## src/rtl/onfi_pkg.sv

```systemverilog
// Shared ONFI definitions: command codes, sequencer states and result-word layout.
package onfi_pkg;

    localparam logic [7:0] CMD_RESET           = 8'hFF;
    localparam logic [7:0] CMD_READ_ID         = 8'h90;
    localparam logic [7:0] CMD_READ_STATUS     = 8'h70;
    localparam logic [7:0] CMD_READ_STATUS_ENH = 8'h78;

    localparam int DATA_VALID_BIT = 8;
    localparam int DATA_TOUT_BIT  = 9;

    typedef enum logic [3:0] {
        ST_IDLE,
        ST_CMD,
        ST_AD0,
        ST_AD1,
        ST_AD2,
        ST_WHR,
        ST_READ,
        ST_CAP,
        ST_TOUT,
        ST_GAP
    } state_t;

    function automatic logic [31:0] pack_result(input logic tout, input logic vld,
                                                input logic [7:0] status);
        logic [31:0] w;
        w                 = 32'h0;
        w[7:0]            = status;
        w[DATA_VALID_BIT] = vld;
        w[DATA_TOUT_BIT]  = tout;
        return w;
    endfunction

endpackage

```

## src/rtl/onfi_sync_edge.sv

```systemverilog
// Two-flop synchronizer for an asynchronous level, plus a one-cycle rising-edge pulse.
module onfi_sync_edge (
    input  logic clk,
    input  logic rst,
    input  logic async_in,
    output logic rise
);

    logic s1;
    logic s2;
    logic s3;

    always_ff @(posedge clk) begin
        if (rst) begin
            s1 <= 1'b0;
            s2 <= 1'b0;
            s3 <= 1'b0;
        end else begin
            s1 <= async_in;
            s2 <= s1;
            s3 <= s2;
        end
    end

    assign rise = s2 & ~s3;

endmodule

```

## src/rtl/onfi_get_status.sv

```systemverilog
// Free-running Read Status Enhanced (78h) sequencer: command, 3 row bytes, tWHR,
// DQS-strobed status capture with timeout, then CE# high for GAP cycles.
module onfi_get_status
    import onfi_pkg::*;
#(
    parameter int T_WHR   = 6,
    parameter int TIMEOUT = 64,
    parameter int GAP     = 4
) (
    input  logic        onfi_clk,
    input  logic        rst,
    input  logic [31:0] addr,
    input  logic [7:0]  onfi_dq,
    input  logic        onfi_dqs,
    output logic [31:0] data,
    output logic        onfi_cen,
    output logic        onfi_cle,
    output logic        onfi_ale,
    output logic        onfi_wen,
    output logic [31:0] onfi_dq_o,
    output logic        onfi_dq_en,
    output logic        onfi_dqs_en
);

    // The IDLE cycle also keeps CE# high, so the GAP state itself is one cycle shorter.
    localparam int GAP_CYC = (GAP > 1) ? GAP - 1 : 1;
    localparam int WHR_CYC = (T_WHR > 0) ? T_WHR : 1;
    localparam int CNT_MAX = (TIMEOUT > WHR_CYC) ? ((TIMEOUT > GAP_CYC) ? TIMEOUT : GAP_CYC)
                                                 : ((WHR_CYC > GAP_CYC) ? WHR_CYC : GAP_CYC);
    localparam int CW      = $clog2(CNT_MAX + 1);

    state_t          state;
    logic            phase;
    logic [CW-1:0]   cnt;
    logic [23:0]     row;
    logic            dqs_rise;
    logic [7:0]      next_byte;
    logic            addr_unused;

    assign addr_unused = ^addr[31:24];

    onfi_sync_edge u_dqs_sync (
        .clk      (onfi_clk),
        .rst      (rst),
        .async_in (onfi_dqs),
        .rise     (dqs_rise)
    );

    always_comb begin
        next_byte = row[7:0];
        case (state)
            ST_AD0:  next_byte = row[15:8];
            ST_AD1:  next_byte = row[23:16];
            default: next_byte = row[7:0];
        endcase
    end

    always_ff @(posedge onfi_clk) begin
        if (rst) begin
            state       <= ST_IDLE;
            phase       <= 1'b0;
            cnt         <= '0;
            row         <= '0;
            data        <= '0;
            onfi_cen    <= 1'b1;
            onfi_cle    <= 1'b0;
            onfi_ale    <= 1'b0;
            onfi_wen    <= 1'b1;
            onfi_dq_o   <= '0;
            onfi_dq_en  <= 1'b0;
            onfi_dqs_en <= 1'b0;
        end else begin
            case (state)
                ST_IDLE: begin
                    row        <= addr[23:0];
                    state      <= ST_CMD;
                    phase      <= 1'b0;
                    onfi_cen   <= 1'b0;
                    onfi_cle   <= 1'b1;
                    onfi_wen   <= 1'b0;
                    onfi_dq_en <= 1'b1;
                    onfi_dq_o  <= {24'h0, CMD_READ_STATUS_ENH};
                end
                ST_CMD, ST_AD0, ST_AD1: begin
                    if (!phase) begin
                        phase    <= 1'b1;
                        onfi_wen <= 1'b1;
                    end else begin
                        phase     <= 1'b0;
                        onfi_wen  <= 1'b0;
                        onfi_cle  <= 1'b0;
                        onfi_ale  <= 1'b1;
                        onfi_dq_o <= {24'h0, next_byte};
                        state     <= (state == ST_CMD) ? ST_AD0 :
                                     (state == ST_AD0) ? ST_AD1 : ST_AD2;
                    end
                end
                ST_AD2: begin
                    if (!phase) begin
                        phase    <= 1'b1;
                        onfi_wen <= 1'b1;
                    end else begin
                        phase      <= 1'b0;
                        onfi_ale   <= 1'b0;
                        onfi_dq_en <= 1'b0;
                        onfi_dq_o  <= '0;
                        cnt        <= '0;
                        state      <= ST_WHR;
                    end
                end
                ST_WHR: begin
                    if (cnt == CW'(WHR_CYC - 1)) begin
                        cnt         <= '0;
                        onfi_dqs_en <= 1'b1;
                        state       <= ST_READ;
                    end else begin
                        cnt <= cnt + 1'b1;
                    end
                end
                ST_READ: begin
                    // DQ is stable while DQS is high, so sample it in the edge cycle.
                    if (dqs_rise) begin
                        data  <= pack_result(1'b0, 1'b1, onfi_dq);
                        state <= ST_CAP;
                    end else if (cnt == CW'(TIMEOUT - 1)) begin
                        data  <= pack_result(1'b1, 1'b0, 8'h00);
                        state <= ST_TOUT;
                    end else begin
                        cnt <= cnt + 1'b1;
                    end
                end
                ST_CAP, ST_TOUT: begin
                    onfi_cen    <= 1'b1;
                    onfi_dqs_en <= 1'b0;
                    cnt         <= '0;
                    state       <= ST_GAP;
                end
                ST_GAP: begin
                    if (cnt == CW'(GAP_CYC - 1)) begin
                        cnt   <= '0;
                        state <= ST_IDLE;
                    end else begin
                        cnt <= cnt + 1'b1;
                    end
                end
                default: state <= ST_IDLE;
            endcase
        end
    end

endmodule

```

## config.mk

```make
export PLATFORM = asap7
export DESIGN_NAME = onfi_get_status
export DESIGN_NICKNAME = d
export VERILOG_FILES = /design/src/rtl/onfi_pkg.sv /design/src/rtl/onfi_sync_edge.sv /design/src/rtl/onfi_get_status.sv
export SDC_FILE = /design/constraint.sdc
export NUM_CORES = 1
export LEC_CHECK = 0
export BUFFER_PORTS_ARGS = -buffer_cell BUFx2_ASAP7_75t_R
export CAP_MARGIN = 20
export CORE_ASPECT_RATIO = 1.1
export CORE_MARGIN = 0.75
export CORE_UTILIZATION = 48
export CORNER = BC
export CTS_CLUSTER_DIAMETER = 25
export DETAILED_ROUTE_END_ITERATION = 6
export PLACE_DENSITY = 0.74
export SYNTH_ARGS = -nofsm -noshare
export SYNTH_HDL_FRONTEND = slang
export SYNTH_SLANG_ARGS = --single-unit
```

## constraint.sdc

```tcl
# times in ps, capacitances in fF
create_clock -name onfi_clk -period 200 [get_ports onfi_clk]
set_clock_uncertainty 10 [all_clocks]
set_input_delay 10 -clock onfi_clk [delete_from_list [all_inputs] [get_ports onfi_clk]]
set_output_delay 10 -clock onfi_clk [all_outputs]
set_load 1 [all_outputs]
```

==> results of run 1 <==
-- metrics by stage --
step	hold WS [ps]	utilization	setup TNS, ps	instances
after floorplan	2.15	-	-112	460
after detailed placement	13.9	0.552	-97.4	560
after global placement	14.0	0.552	-70.3	560
after global routing	0.477	0.646	-90.3	677
after CTS	0.835	0.640	-11.1	671
final	2.04	0.646	-21.8	677
-- synth_stat cells, drive strengths merged (10+ instances only) --
library cell   n  area share
OA211         28       0.066
OA21          12       0.025
AOI21         17       0.040
DFFHQN        63        0.37
AND2          16       0.028
OR3           12       0.022
AO32          10       0.024
AO21          29       0.051
BUF           73        0.11
INV           43       0.038
NOR2          11       0.019
OR2           19       0.034
NAND2         34       0.060
AND4          13       0.027
-- path summary, 6_finish.rpt --
kind,from,end,slack [ps],cells after the start
min reg2reg,u_dqs_sync.s1,u_dqs_sync.s2,23,1
max,cnt[1],state[0],-8,5
min,onfi_dq[3],data[3],2,5
max reg2reg,cnt[1],state[0],-8,5
-- per-layer routing --
metal,vias to the layer above,routed length (µm)
M1,1697,-
M2,2169,374
M3,294,565
M4,80,86
M5,0,56
M6,0,0
M7,-,0
-- cell type report --
| type | count | area share |
|---|---|---|
| sequential | 63 | 0.280 |
| clock buffer | 14 | 0.0259 |
| inverter | 43 | 0.0292 |
| multi-input combinational | 235 | 0.365 |
| timing repair buffer | 197 | 0.234 |
| tap | 78 | 0.0346 |
| tie | 46 | 0.0306 |
| clock inverter | 1 | 0.00111 |
-- power breakdown --
group          switching (mW)  internal (mW)
logic                   0.567          0.653
registers              0.0945          0.718
clock network           0.173          0.208
-- flip-flops by register name (all words and copies together), names as in the netlist --
signal	count
u_dqs_sync.s3	1
onfi_cle	1
state	4
data	10
onfi_wen	1
onfi_ale	1
u_dqs_sync.s1	1
onfi_dq_en	1
u_dqs_sync.s2	1
cnt	7
row	24
onfi_dq_o	8
phase	1
onfi_cen	1
onfi_dqs_en	1
-- critical path, stage by stage, from the launching register on --
cell and delay (ps):
DFFHQNx2 44, OR5x1 37, OR3x2 29, AO33x2 32
OR5x1 29, OA211x2 26
-- cell families after synthesis --
| family | count (synthesis) | share of synthesized area |
|---|---|---|
| AOI/OAI and AO/OA | 105 | 0.235 |
| other | 1 | 0.000885 |
| xor gates and xnor gates | 1 | 0.00324 |
| buffers and inverters | 116 | 0.148 |
| and+or+nand+nor | 127 | 0.236 |
| DFF | 63 | 0.372 |
| adders and majority gates | 2 | 0.00531 |
-- what timing repair did --
action                                 CTS  global route
resized for setup                        6             4
pin swaps                                3             2
endpoints found under the hold margin   50             3
setup endpoints to repair               15            24
hold buffers                            95             3
setup buffers                            1             3
==> results.toml, run 1 <==
[sta]
rsz0062_at_grt = "true"
timing.final.crit_period_ps = 208
slew_headroom = 0.866
max_freq_mhz = 4800
period_share = 1.04
worst_pin_slew_ps = 42.9
setup_violations = 8
hold_viol_final = 0
drv_slew = 0
layout_setup_ws_ps = -8.39

[drt]
first_iter_violations = 70
wirelength_mm = 1.08
drc = 0
detail-route-antenna-nets = 0
routed_via_density = 6.26
wl_per_cell_um = 1.60
first_pass_iters = 4
dr_total_vias = 4240

[placed_design]
gp_congestion = 0.539
io_buffer_count = 58
dp_slack_ps = -13.2
place_area_um2 = 56.2
dp_hpwl_um = 711

[outcome]
violations = "setup timing"
outcome = "complete, but fails checks"

[yosys]
ys_seq_elements = 63
synth_cell_type_count = 32
avgSynthCellArea_um2 = 0.119
synth_area_um2 = 49.4
synth_warnings = 1
synthArstFlopShare = 0
synthCells = 415
yosysSeqAreaShare = 0.372
synth_ff_type = "DFFHQNx1"

[cells_and_area]
fill_cells = 540
drive_gt1_frac = 0.514
seqCellArea_um2 = 18.4
final_nets = 638
design_area_um2 = 65.8
mostFrequentLayoutCell = "BUFx2"
multi_input_area_um2 = 24.0
synthToLayoutAreaGrowth_pct = 33.1
antenna_cells = 0
final_cell_mix = "167 x BUFx2, 59 x DFFHQNx1, 46 x TIELOx1"

[clock_network]
clock_sinks = 63
path_clk_slew_ps = 24
cts-root-buf = "BUFx2"
cts_tree = "done"
clk_latency_ps = 46
numCtsBuffers = 9
ctsHtreeMaxLevel = 3
clock_path_buffers = 2

[die]
dieArea_um2 = 136
core_area_um2 = 102
fp.dieH_um = 12.1
rows = 39
start_util = 0.486
io_pins = 113
chipWidth_um = 11.2

[critical_path]
setup.worst_path.class = "flop to flop"
cp.arrival_ps = 243
end_kind = "flop"
startpoint_type = "flop"
cp.required_ps = 234
cp_max_fo = 3

[global_routing]
grt_max_degree = 27
grt.m3_usage = 0.216
grt_pass1_wl_mm = 1.82
grt_pass1_vias = 4311
grt.m2_usage = 0.207
grt_util_m4 = 0.0272
overflow = 0
track_usage = 0.101
grt_busiest_layer = "M3"

[min_path]
holdCritPathClass = "input port to flop"

[pwr]
leakagePower_nw = 41.9
finalPower_mw = 2.41
power_density_mw_per_mm2 = 36700
vdd_ir_drop_max_mv = 11.2

[job]
maxCapViolCount = 0
Power figures use the tool's default switching activity.
==> inputs of run 2 (changes only) <==
- BUFFER_PORTS_ARGS: -buffer_cell BUFx2_ASAP7_75t_R -> -buffer_cell BUFx4_ASAP7_75t_R
==> run 2 against run 1 <==
The run still ends with setup timing unresolved. Critical endpoint unchanged. Largest cell class unchanged. Sequential cell count unchanged. Highest routed layer unchanged. Worst setup slack improved by 1.9 ps. Register-to-register slack improved by 2 ps. Design area increased by 1.9%. Non-clock buffer count decreased by 7. Clock power decreased by 6.0%.
==> results.toml, run 2 (synthesized netlist as in run 1, its figures left out) <==
[sta]
hold_viol_final = 0
setup_violations = 7
max_freq_mhz = 4840
drv_slew = 0
period_share = 1.03
hold_slack_ps = 2.58
worst_pin_slew_ps = 72.6
timing.final.crit_period_ps = 206
rsz0062_at_grt = "true"
layout_setup_ws_ps = -6.47
finalSetupTns_ps = -14.1
slew_headroom = 0.773

[clock_network]
ctsHtreeMaxLevel = 3
path_clk_slew_ps = 23
cts_tree = "done"
cts-root-buf = "BUFx2"
clk_latency_ps = 45
numCtsBuffers = 9
clock_sinks = 63
clock_path_buffers = 2

[global_routing]
track_usage = 0.0933
grt_max_degree = 43
grt_pass1_vias = 4140
overflow = 0
grt_pass1_wl_mm = 1.69

[cells_and_area]
fill_cells = 542
final_nets = 631
stdcell_count = 671
drive_gt1_frac = 0.514
final_cell_mix = "102 x BUFx2, 59 x DFFHQNx1, 58 x BUFx4"
antenna_cells = 0
largest_register = "row"
largestRegisters = "row: 24 flops, data: 10 flops, onfi_dq_o: 8 flops"
mostFrequentLayoutCell = "BUFx2"
synthToLayoutAreaGrowth_pct = 35.7
largest_reg_flops = 24

[die]
core_area_um2 = 102
rows = 39
dieArea_um2 = 136
fp.dieH_um = 12.1
chipWidth_um = 11.2
start_util = 0.486
io_pins = 113

[drt]
first_iter_violations = 70
detail-route-antenna-nets = 0
wirelength_mm = 1.04
first_pass_iters = 4
routed_via_density = 6.16
drc = 0
wl_per_cell_um = 1.54
dr_total_vias = 4134

[pwr]
leakagePower_nw = 43.9
power_density_mw_per_mm2 = 34900
finalPower_mw = 2.34
vdd_ir_drop_max_mv = 10.0

[placed_design]
gp_congestion = 0.563
dp_hpwl_um = 699
placedCellCount = 557
io_buffer_count = 58
dp_slack_ps = -13.8

[outcome]
violations = "setup timing"
outcome = "complete, but fails checks"

[min_path]
holdCritPathClass = "input port to flop"

[critical_path]
cp_max_fo = 3
end_kind = "flop"
setup.worst_path.class = "flop to flop"
cp.arrival_ps = 240
startpoint_type = "flop"
cp.required_ps = 234

[job]
maxCapViolCount = 0
==> run 2: through the flow <==
step / instance area, µm² / util
2_1_floorplan: 51.7 / -
3_3_place_gp: 57.6 / 0.566
3_5_place_dp: 57.6 / 0.566
4_1_cts: 65.3 / 0.642
5_1_grt: 67.1 / 0.659
6_report: 67.1 / 0.659
==> run 2: final cells by class <==
| type | count | area (µm²) | share of cell area |
|---|---|---|---|
| multi-input combinational | 235 | 24.1 | 0.360 |
| clock buffer | 15 | 1.62 | 0.0241 |
| inverter | 43 | 1.94 | 0.0289 |
| tie | 46 | 2.01 | 0.0300 |
| timing repair buffer | 190 | 16.6 | 0.248 |
| tap | 78 | 2.27 | 0.0339 |
| sequential | 63 | 18.4 | 0.275 |
| clock inverter | 1 | 0.0729 | 0.00109 |
==> run 2: power by group <==
group          switching, mW  internal [mW]  leakage (nW)  total [mW]
Sequential            0.0945          0.719          10.3       0.813
Clock                  0.170          0.187          1.30       0.358
Combinational          0.539          0.633          32.2        1.17
Total                  0.804           1.54          43.9        2.34
==> run 2: path summary, 6_finish.rpt <==
kind | to | cells after the start | start | slack, ps
max reg2reg | state[0] | 5 | cnt[4] | -6
min reg2reg | u_dqs_sync.s2 | 1 | u_dqs_sync.s1 | 22
max | state[0] | 5 | cnt[4] | -6
min | row[19] | 4 | addr[19] | 3
==> run 2: worst max-delay path, stage by stage, from the launching register on <==
cell and delay, ps:
DFFHQNx1 41, OR5x1 39, OR3x2 29, AO33x2 32
OR5x1 29, OA211x2 26
==> run 2: repair_timing <==
| item | 4_1_cts | 5_1_grt |
|---|---|---|
| pin swaps | 5 | 7 |
| setup buffers | 6 | 1 |
| resized for setup | 8 | 7 |
| hold endpoints to repair | 53 | 20 |
| hold buffers | 71 | 20 |
| setup endpoints to repair | 16 | 23 |
==> run 2: metal layers <==
layer,vias to the layer above,GRT usage,routed length (µm)
M7,-,0,0
M6,0,0,0
M5,0,0.0410,58
M4,84,0.0305,85
M3,240,0.197,540
M2,2126,0.186,350
M1,1684,-,-
